## config.mk

```make
export PLATFORM = ihp-sg13g2
export DESIGN_NAME = bus_arbiter_rr
export DESIGN_NICKNAME = d
export VERILOG_FILES = /design/src/rtl/bus_arbiter_rr.sv
export SDC_FILE = /design/constraint.sdc
export NUM_CORES = 1
export LEC_CHECK = 0
export BUFFER_PORTS_ARGS = -buffer_cell sg13g2_buf_2
export CAP_MARGIN = 20
export CORE_MARGIN = 20
export CORE_UTILIZATION = 45
export CTS_BUF_LIST = sg13g2_buf_4 sg13g2_buf_8
export DETAILED_ROUTE_END_ITERATION = 8
export GPL_TIMING_DRIVEN = 0
export PLACE_DENSITY = 0.67
export SYNTH_ARGS = -nofsm -noshare
export SYNTH_HDL_FRONTEND = slang
export SYNTH_SLANG_ARGS = --single-unit
```

## constraint.sdc

```tcl
create_clock -name CLK -period 1.9 [get_ports CLK]
set_clock_uncertainty 0.2 [all_clocks]
set_input_delay 0.285 -clock CLK [delete_from_list [all_inputs] [get_ports CLK]]
set_output_delay 0.285 -clock CLK [all_outputs]
set_load 0.02 [all_outputs]
```

## src/rtl/bus_arbiter_rr.sv

```systemverilog
// Round-robin bus arbiter with serial slave-address decode and single split tracking.
// Drives grant and one-hot slave-select lines; data moves on the shared serial line.
module bus_arbiter_rr #(
    parameter int NUM_MASTERS   = 2,
    parameter int NUM_SLAVES    = 3,
    parameter int SLV_ADDR_W    = 2,
    parameter int GRANT_TIMEOUT = 8
) (
    input  logic                   CLK,
    input  logic                   RSTN,
    input  logic [NUM_MASTERS-1:0] B_REQ,
    output logic [NUM_MASTERS-1:0] B_GRANT,
    input  logic                   B_UTIL,
    input  logic                   A_ADD,
    input  logic                   B_BUS_OUT,
    input  logic [NUM_SLAVES-1:0]  B_SBSY,
    input  logic                   B_SPLIT,
    input  logic                   B_SPL_RESUME,
    input  logic                   B_DONE,
    output logic [NUM_SLAVES-1:0]  AD_SEL,
    output logic                   B_ADDR_ERR,
    output logic                   B_SPL_PEND,
    output logic [2:0]             DBG_STATE
);

    localparam int MW = $clog2(NUM_MASTERS);
    localparam int CW = $clog2(SLV_ADDR_W + 2);
    localparam int TW = $clog2(GRANT_TIMEOUT);
    localparam logic [SLV_ADDR_W:0] NS_LIM = NUM_SLAVES[SLV_ADDR_W:0];

    // Handshake: B_REQ is a level request; B_GRANT stays high until the owner
    // finishes, splits, aborts (B_UTIL low) or the grant times out, and at
    // least one idle cycle separates two owners.
    typedef enum logic [2:0] {S_IDLE, S_GRANT, S_ADDR, S_WAIT_SLV, S_DATA} state_t;

    state_t                  state_q, state_d;
    logic [NUM_MASTERS-1:0]  gnt_q, gnt_d;
    logic [MW-1:0]           mst_q, mst_d;
    logic [NUM_SLAVES-1:0]   sel_q, sel_d;
    logic                    err_q, err_d;
    logic [MW-1:0]           ptr_q, ptr_d;
    logic [SLV_ADDR_W-1:0]   shreg_q, shreg_d;
    logic [CW-1:0]           bcnt_q, bcnt_d;
    logic [TW-1:0]           tcnt_q, tcnt_d;
    logic [SLV_ADDR_W-1:0]   slv_q, slv_d;
    logic                    pend_q, pend_d;
    logic [MW-1:0]           spl_mst_q, spl_mst_d;
    logic [SLV_ADDR_W-1:0]   spl_slv_q, spl_slv_d;
    logic                    rsm_q, rsm_d;

    logic [NUM_MASTERS-1:0]  req_m;
    logic [MW-1:0]           cand, pick;
    logic                    found, release_bus, addr_bad;

    assign addr_bad = (bcnt_q != CW'(SLV_ADDR_W)) || ({1'b0, shreg_q} >= NS_LIM);

    always_ff @(posedge CLK or negedge RSTN) begin
        if (!RSTN) begin
            state_q   <= S_IDLE;
            gnt_q     <= '0;
            mst_q     <= '0;
            sel_q     <= '0;
            err_q     <= 1'b0;
            ptr_q     <= MW'(NUM_MASTERS - 1);
            shreg_q   <= '0;
            bcnt_q    <= '0;
            tcnt_q    <= '0;
            slv_q     <= '0;
            pend_q    <= 1'b0;
            spl_mst_q <= '0;
            spl_slv_q <= '0;
            rsm_q     <= 1'b0;
        end else begin
            state_q   <= state_d;
            gnt_q     <= gnt_d;
            mst_q     <= mst_d;
            sel_q     <= sel_d;
            err_q     <= err_d;
            ptr_q     <= ptr_d;
            shreg_q   <= shreg_d;
            bcnt_q    <= bcnt_d;
            tcnt_q    <= tcnt_d;
            slv_q     <= slv_d;
            pend_q    <= pend_d;
            spl_mst_q <= spl_mst_d;
            spl_slv_q <= spl_slv_d;
            rsm_q     <= rsm_d;
        end
    end

    always_comb begin
        state_d     = state_q;
        gnt_d       = gnt_q;
        mst_d       = mst_q;
        sel_d       = sel_q;
        err_d       = 1'b0;
        ptr_d       = ptr_q;
        shreg_d     = shreg_q;
        bcnt_d      = bcnt_q;
        tcnt_d      = tcnt_q;
        slv_d       = slv_q;
        pend_d      = pend_q;
        spl_mst_d   = spl_mst_q;
        spl_slv_d   = spl_slv_q;
        rsm_d       = rsm_q | (pend_q & B_SPL_RESUME);
        release_bus = 1'b0;
        cand        = '0;
        pick        = '0;
        found       = 1'b0;

        // The split master may not re-enter through round-robin while its split is open.
        req_m = B_REQ;
        if (pend_q) req_m[spl_mst_q] = 1'b0;
        for (int i = 1; i <= NUM_MASTERS; i++) begin
            cand = MW'((int'(ptr_q) + i) % NUM_MASTERS);
            if (!found && req_m[cand]) begin
                found = 1'b1;
                pick  = cand;
            end
        end

        case (state_q)
            S_IDLE: begin
                if (pend_q && rsm_q) begin
                    gnt_d            = '0;
                    gnt_d[spl_mst_q] = 1'b1;
                    mst_d            = spl_mst_q;
                    sel_d            = '0;
                    sel_d[spl_slv_q] = 1'b1;
                    slv_d            = spl_slv_q;
                    pend_d           = 1'b0;
                    rsm_d            = 1'b0;
                    state_d          = S_DATA;
                end else if (found) begin
                    gnt_d       = '0;
                    gnt_d[pick] = 1'b1;
                    mst_d       = pick;
                    shreg_d     = '0;
                    bcnt_d      = '0;
                    tcnt_d      = '0;
                    state_d     = S_GRANT;
                end
            end
            S_GRANT: begin
                if (B_UTIL) begin
                    state_d = S_ADDR;
                end else if (!B_REQ[mst_q] || tcnt_q == TW'(GRANT_TIMEOUT - 1)) begin
                    gnt_d   = '0;
                    state_d = S_IDLE;
                end else begin
                    tcnt_d = tcnt_q + 1'b1;
                end
            end
            S_ADDR: begin
                if (!B_UTIL) begin
                    release_bus = 1'b1;
                end else if (A_ADD) begin
                    shreg_d = (shreg_q << 1) | SLV_ADDR_W'(B_BUS_OUT);
                    if (bcnt_q != CW'(SLV_ADDR_W + 1)) bcnt_d = bcnt_q + 1'b1;
                end else if (bcnt_q != '0) begin
                    if (addr_bad) begin
                        err_d       = 1'b1;
                        release_bus = 1'b1;
                    end else begin
                        slv_d = shreg_q;
                        if (B_SBSY[shreg_q]) begin
                            state_d = S_WAIT_SLV;
                        end else begin
                            sel_d          = '0;
                            sel_d[shreg_q] = 1'b1;
                            state_d        = S_DATA;
                        end
                    end
                end
            end
            S_WAIT_SLV: begin
                if (!B_UTIL) begin
                    release_bus = 1'b1;
                end else if (!B_SBSY[slv_q]) begin
                    sel_d        = '0;
                    sel_d[slv_q] = 1'b1;
                    state_d      = S_DATA;
                end
            end
            S_DATA: begin
                if (B_DONE) begin
                    release_bus = 1'b1;
                end else if (B_SPLIT && !pend_q) begin
                    pend_d      = 1'b1;
                    spl_mst_d   = mst_q;
                    spl_slv_d   = slv_q;
                    release_bus = 1'b1;
                end else if (!B_UTIL) begin
                    release_bus = 1'b1;
                end
            end
            default: state_d = S_IDLE;
        endcase

        // Every normal end of ownership hands the round-robin pointer to the owner.
        if (release_bus) begin
            gnt_d   = '0;
            sel_d   = '0;
            ptr_d   = mst_q;
            state_d = S_IDLE;
        end
    end

    assign B_GRANT    = gnt_q;
    assign AD_SEL     = sel_q;
    assign B_ADDR_ERR = err_q;
    assign B_SPL_PEND = pend_q;
    assign DBG_STATE  = state_q;

endmodule
```

==> results of run 1 <==
[sequential cells by signal, indices dropped and copies added (netlist names)]
signal	flops
AD_SEL	3
B_ADDR_ERR	1
B_GRANT	2
B_SPL_PEND	1
DBG_STATE	3
bcnt_q	2
mst_q	1
ptr_q	1
rsm_q	1
shreg_q	2
slv_q	2
spl_mst_q	1
spl_slv_q	2
tcnt_q	3
[critical path, delay by kind of cell (launching register included)]
kind | cells | cell delay, ps
AND/OR/NAND/NOR | 2 | 230
buffers and inverters | 4 | 550
flip-flops | 1 | 250
AO/OA/AOI/OAI | 3 | 390
[per-layer routing]
metal   GRT usage  share of wire  up-vias  routed length, um
Metal5          0              0        -                  0
Metal4    0.00299          0.038        0                217
Metal3     0.0883           0.42       36               2420
Metal2      0.150           0.54      700               3060
Metal1          -              -      784                  -
[path summary, 6_finish.rpt]
check | to | slack [ps]
setup / recovery | B_GRANT[1] | 150
hold / removal | rsm_q | 60
setup reg to reg | B_GRANT[1] | 150
hold reg to reg | AD_SEL[2] | 110
max in group asynchronous | B_ADDR_ERR | 970
min in group asynchronous | spl_slv_q[0] | 240
[layout make-up]
class	instances	area (sq um)	area share
flip-flops and latches	25	1220	0.372
repair buffers	31	267	0.0810
plain buffers	5	99.8	0.0303
clock buffers	5	72.6	0.0220
inverters	17	92.5	0.0281
multi-input cells	151	1520	0.462
clock inverters	3	16.3	0.00496
[cell usage in the layout (no fill, tap or decap), types with 6 or more instances in the layout]
| master | count |
|---|---|
| nand3_1 | 10 |
| a21oi_1 | 12 |
| and2_1 | 11 |
| o21ai_1 | 24 |
| inv_1 | 20 |
| buf_1 | 9 |
| nand2_1 | 17 |
| nor2b_1 | 11 |
| nand2b_1 | 8 |
| dfrbpq_1 | 25 |
| nor2_1 | 9 |
| mux2_1 | 10 |
| buf_4 | 6 |
| a22oi_1 | 6 |
| buf_2 | 24 |
[kinds of logic after synthesis]
logic type	after synthesis	share of synthesized area
DFF	25	0.417
and+or+nand+nor	92	0.286
xor gates and xnor gates	1	0.00494
muxes	11	0.0686
buffers and inverters	22	0.0655
AOI/OAI and AO/OA	47	0.158
[power breakdown]
group | switching [mW] | internal (mW) | total, mW
Combinational | 0.472 | 0.399 | 0.872
Sequential | 0.0935 | 0.945 | 1.04
Clock | 0.119 | 0.102 | 0.221
Total | 0.685 | 1.45 | 2.13
[cell usage after synthesis, drive strengths merged]
cell type  instances  area, sq um
nand4              4         43.5
mux2              11          201
a21oi             12          109
or4                1         14.5
inv               17         92.5
xor2               1         14.5
nor2b             11         99.8
nand3b             3         38.1
dfrbpq            25         1220
and2              12          111
nand3             10         90.7
or2                5         45.4
nand2b             9         87.1
o21ai             24          218
nor3               6         61.7
buf                5         99.8
a22oi              6         65.1
nand2             17          123
a221oi             5         72.6
and3               2         25.4
nor2              11         87.1
or3                1         12.7
==> results by group, run 1 <==
Run status
  • Status: finished, final reports clean

Timing
  • Setup slack after layout: 149 ps
  • Max Freq: around 0.57 GHz
  • Setup_tns: 0 ps
  • Actual slew at the worst max-slew pin: 296 ps
  • Max Slew Vio Count: 0
  • Final Hold Viols: 0
  • Setup violators final: 0
  • Pins over their fanout limit: 0
  • Fin crit period: 1750 ps
  • Final worst hold slack: 62.4 ps
  • RSZ-0062 raised after global routing: false
  • Relative slew slack: 0.882
  • Final Cycle Share: 0.922

Min path
  • Min-Delay Path Class: in -> reg
  • Hold path depth: 3
  • Critical hold path startpoint: B_SPL_RESUME

Die
  • Core area: about 0.006 sq mm
  • N_taps: 0
  • Die height: 121 um
  • Die area: 0.0146 sq mm
  • Die Width: 121 um
  • I/O pin cnt: 23
  • Site Rows: 20
  • Initial Util: 0.485

Worst setup path
  • Critical path startpoint category: flop
  • Beginning of the critical path: DBG_STATE[0]
  • Kind of end point of the critical path: flop
  • CP required: 1770 ps
  • Most common cell on crit path: a221oi_1
  • Worst path cell trace: buf_16 > buf_1 > nand2b_2 > nor2_2 > a221oi_1 > buf_4 > buf_2 > a221oi_1 > o21ai_1
  • Worst Path Max Fanout: 8
  • Slowest CP cell: dfrbpq_1
  • Origin of the critical flop-to-flop path: DBG_STATE[0]
  • CP peak stage delay: 250 ps
  • Critical Path AT: 1620 ps
  • WS Path Type: reg -> reg
  • FF-to-FF path depth: 9

Clock tree
  • Longest Clk Path Bufs: 2
  • Clock root buffer: buf_4
  • Reg clk slew, reported paths: 50 ps
  • Clk sinks: 25
  • # Post-CTS Setup Buffers: 0
  • Cts bufs inserted: 5
  • CTS H-tree depth: 2
  • Clock Latency Late Sink: 200 ps
  • Hold-fix buffer count after cts: 0
  • CTS resizes: 0
  • CTS tree: built

Placed design
  • Placed insts: 229
  • Hpwl dp: 4.45 mm
  • I/O Buffers: 22
  • Post-place instance area: 0.00320 sq mm
  • Placer congestion estimate: 0.492
  • Setup WS pre-CTS: 90.8 ps

Detailed routing
  • Antenna-violating nets left: 0
  • Drt drc: 0
  • DR WL/cell: 24.0 um
  • Detailed Routing Iterations Pass 1: 4
  • Initial drt markers: 73
  • Via count of the routed design: 1520
  • WL final: 5.70 mm
  • Post-DR vias/cell: 6.41

Power
  • Power Total: 2.13 mW
  • Leakage: 187 nW
  • Worst-case vdd ir drop: roughly 4.6 mV
  • PD cells: roughly 650 mW/mm^2

Yosys
  • Cells after Synth: 198
  • Post-Syn Area: 0.00294 sq mm
  • Syn Area/Cell: 14.8 sq um
  • Mapped Nets: about 210
  • Synth cell types: 31
  • Yosys Warn Count: 1
  • Sequential-to-total area share from yosys stat: 0.417
  • Synthesized flop and latch total: 25

Cells and area
  • N_diodes: 0
  • Final std cells w/o fill: 237
  • Number of fillers in the final layout: 359
  • Util after Layout: 0.543
  • Share of cells above drive strength 1: 0.160
  • Area delta synth->final: 12.1%
  • Final #Nets: about 250
  • Fin area: 0.00329 sq mm

Global routing
  • Global-route wire length before repair: approximately 9.4 mm
  • Grt total ovfl: 0
  • Gr usage total: 0.0584
  • Vias in the first global route: approximately 1600
  • Largest net degree at the start of global routing: 9
  • Initial antenna violation count: 0

Job
  • Max-cap violations: 0
Power figures use the tool's default switching activity.
==> run 2, diff against run 1 <==
--- a/config.mk
+++ b/config.mk
@@ -13,6 +13,7 @@
 export DETAILED_ROUTE_END_ITERATION = 8
 export GPL_TIMING_DRIVEN = 0
 export PLACE_DENSITY = 0.67
+export RECOVER_POWER = 100
 export SYNTH_ARGS = -nofsm -noshare
 export SYNTH_HDL_FRONTEND = slang
 export SYNTH_SLANG_ARGS = --single-unit
==> run 2 against run 1 <==
Count of clock-buffer cells in the layout unchanged. Power shrank 1.7%. Wire length down 0.75%. Critical path depth did not move. Critical path type unchanged. Largest power group unchanged.
==> results by group, run 2 (same netlist as run 1, synthesis figures left out) <==
Run status
  • Status: finished, final reports clean

Die
  • Site Rows: 20
  • Initial Util: 0.485
  • Core area: 0.00606 sq mm
  • Die area: between 0.01 and 0.015 sq mm
  • I/O pin cnt: 23
  • Die Width: 121 um
  • Die height: 121 um
  • N_taps: 0

Clock tree
  • Clock root buffer: buf_4
  • Clk sinks: 25
  • CTS H-tree depth: 2
  • Reg clk slew, reported paths: 50 ps
  • Cts bufs inserted: 5
  • CTS tree: built
  • Longest Clk Path Bufs: 2
  • Clock Latency Late Sink: 200 ps

Placed design
  • Hpwl dp: 4.45 mm
  • I/O Buffers: 22
  • Placed insts: approximately 230
  • Placer congestion estimate: 0.492

Global routing
  • Largest net degree at the start of global routing: 9
  • Global-route wire length before repair: 9.39 mm
  • Grt total ovfl: 0
  • Vias in the first global route: between 1500 and 2000
  • Gr usage total: 0.0584
  • Initial antenna violation count: 0

Worst setup path
  • Worst Path Max Fanout: 8
  • WS Path Type: reg -> reg
  • Critical path startpoint category: flop
  • Most common cell on crit path: a221oi_1
  • FF-to-FF path depth: 9
  • CP required: 1770 ps
  • Worst path cell trace: buf_16 > buf_1 > nand2b_1 > nor2_2 > a221oi_1 > buf_4 > buf_2 > a221oi_1 > o21ai_1
  • Critical Path AT: approximately 1600 ps
  • Slowest CP cell: dfrbpq_1
  • CP peak stage delay: 250 ps
  • Kind of end point of the critical path: flop

Detailed routing
  • Via count of the routed design: 1522
  • Drt drc: 0
  • WL final: between 5 and 6 mm
  • Post-DR vias/cell: 6.42
  • Detailed Routing Iterations Pass 1: 4
  • Antenna-violating nets left: 0
  • DR WL/cell: 23.9 um
  • Initial drt markers: slightly above 80

Power
  • PD cells: approximately 640 mW/mm^2
  • Power Total: about 2.1 mW
  • Leakage: ~190 nW
  • Worst-case vdd ir drop: between 5 and 6 mV

Cells and area
  • Share of cells above drive strength 1: 0.105
  • Most common cell after layout, fill and taps aside: dfrbpq_1
  • Most frequent cells in the layout: dfrbpq_1, o21ai_1, buf_1, inv_1, nand2_1
  • Final #Nets: 249
  • Multi-input logic area: 0.00152 sq mm
  • Number of fillers in the final layout: 367
  • N_diodes: 0
  • Util after Layout: 0.537
  • Final std cells w/o fill: 237
  • Register area: 0.00122 sq mm
  • Area delta synth->final: 10.7%

Timing
  • Pins over their fanout limit: 0
  • Final Cycle Share: 0.923
  • Final worst hold slack: about 62 ps
  • Fin crit period: 1750 ps
  • Relative slew slack: 0.881
  • Setup violators final: 0
  • Max Slew Vio Count: 0
  • Actual slew at the worst max-slew pin: 299 ps
  • Setup_tns: 0 ps
  • Max Freq: between 0.5 and 0.6 GHz
  • Final Hold Viols: 0
  • RSZ-0062 raised after global routing: false

Min path
  • Min-Delay Path Class: in -> reg
  • Hold path depth: 3

Job
  • Max-cap violations: 0
## run 2: cell types whose count changed in the layout (fill, tap and decap cells not counted)
cell,before,now
nand2b_2,1,0
buf_2,24,13
buf_8,1,0
buf_1,9,21
nand2b_1,8,9
## run 2: repair_timing
item,in CTS,in global routing
resized for setup,0,1
setup buffers,0,0
hold buffers,0,0
setup endpoints to repair,0,5
## run 2: through the flow
| stage | cell area, sq um | worst slack (ps) |
|---|---|---|
| after floorplan | 2940 | 586 |
| after global placement | 3140 | 466 |
| after detailed placement | 3200 | 90.8 |
| after CTS | 3290 | 74.4 |
| after global routing | 3250 | 21.4 |
| final | 3250 | 146 |
## run 2: layout make-up
cell class                      count  area share
Sequential cell                    25       0.377
Clock buffer                        5      0.0223
Clock inverter                      3     0.00502
Buffer                              5      0.0251
Inverter                           17      0.0285
Timing Repair Buffer               31      0.0765
Multi-Input combinational cell    151       0.466
## run 2: worst max-delay path, delay by kind of cell (launching register included)
| kind | cells | cell delay, ps |
|---|---|---|
| flops | 1 | 250 |
| compound gates | 3 | 390 |
| simple gates | 2 | 230 |
| buf+inv | 4 | 550 |
## run 2: worst paths after layout
path	slack, ps	from	end
max in group asynchronous	960	RSTN	B_ADDR_ERR
max reg2reg	150	DBG_STATE[0]	B_GRANT[0]
min reg2reg	100	AD_SEL[2]	AD_SEL[2]
min	60	B_SPL_RESUME	rsm_q
min in group asynchronous	240	RSTN	spl_slv_q[0]
max	150	DBG_STATE[0]	B_GRANT[0]
## run 2: power breakdown
part           switching [mW]  internal (mW)
Sequential             0.0907          0.945
Combinational           0.468          0.371
Clock                   0.119          0.102
Total                   0.678           1.42
## run 2: layer usage
layer,part of all wire,GRT usage,routed length [um],vias to the layer above
Metal4,0.043,0.00299,244,0
Metal5,0,0,0,-
Metal3,0.43,0.0883,2410,44
Metal2,0.53,0.150,3000,693
Metal1,-,-,-,785
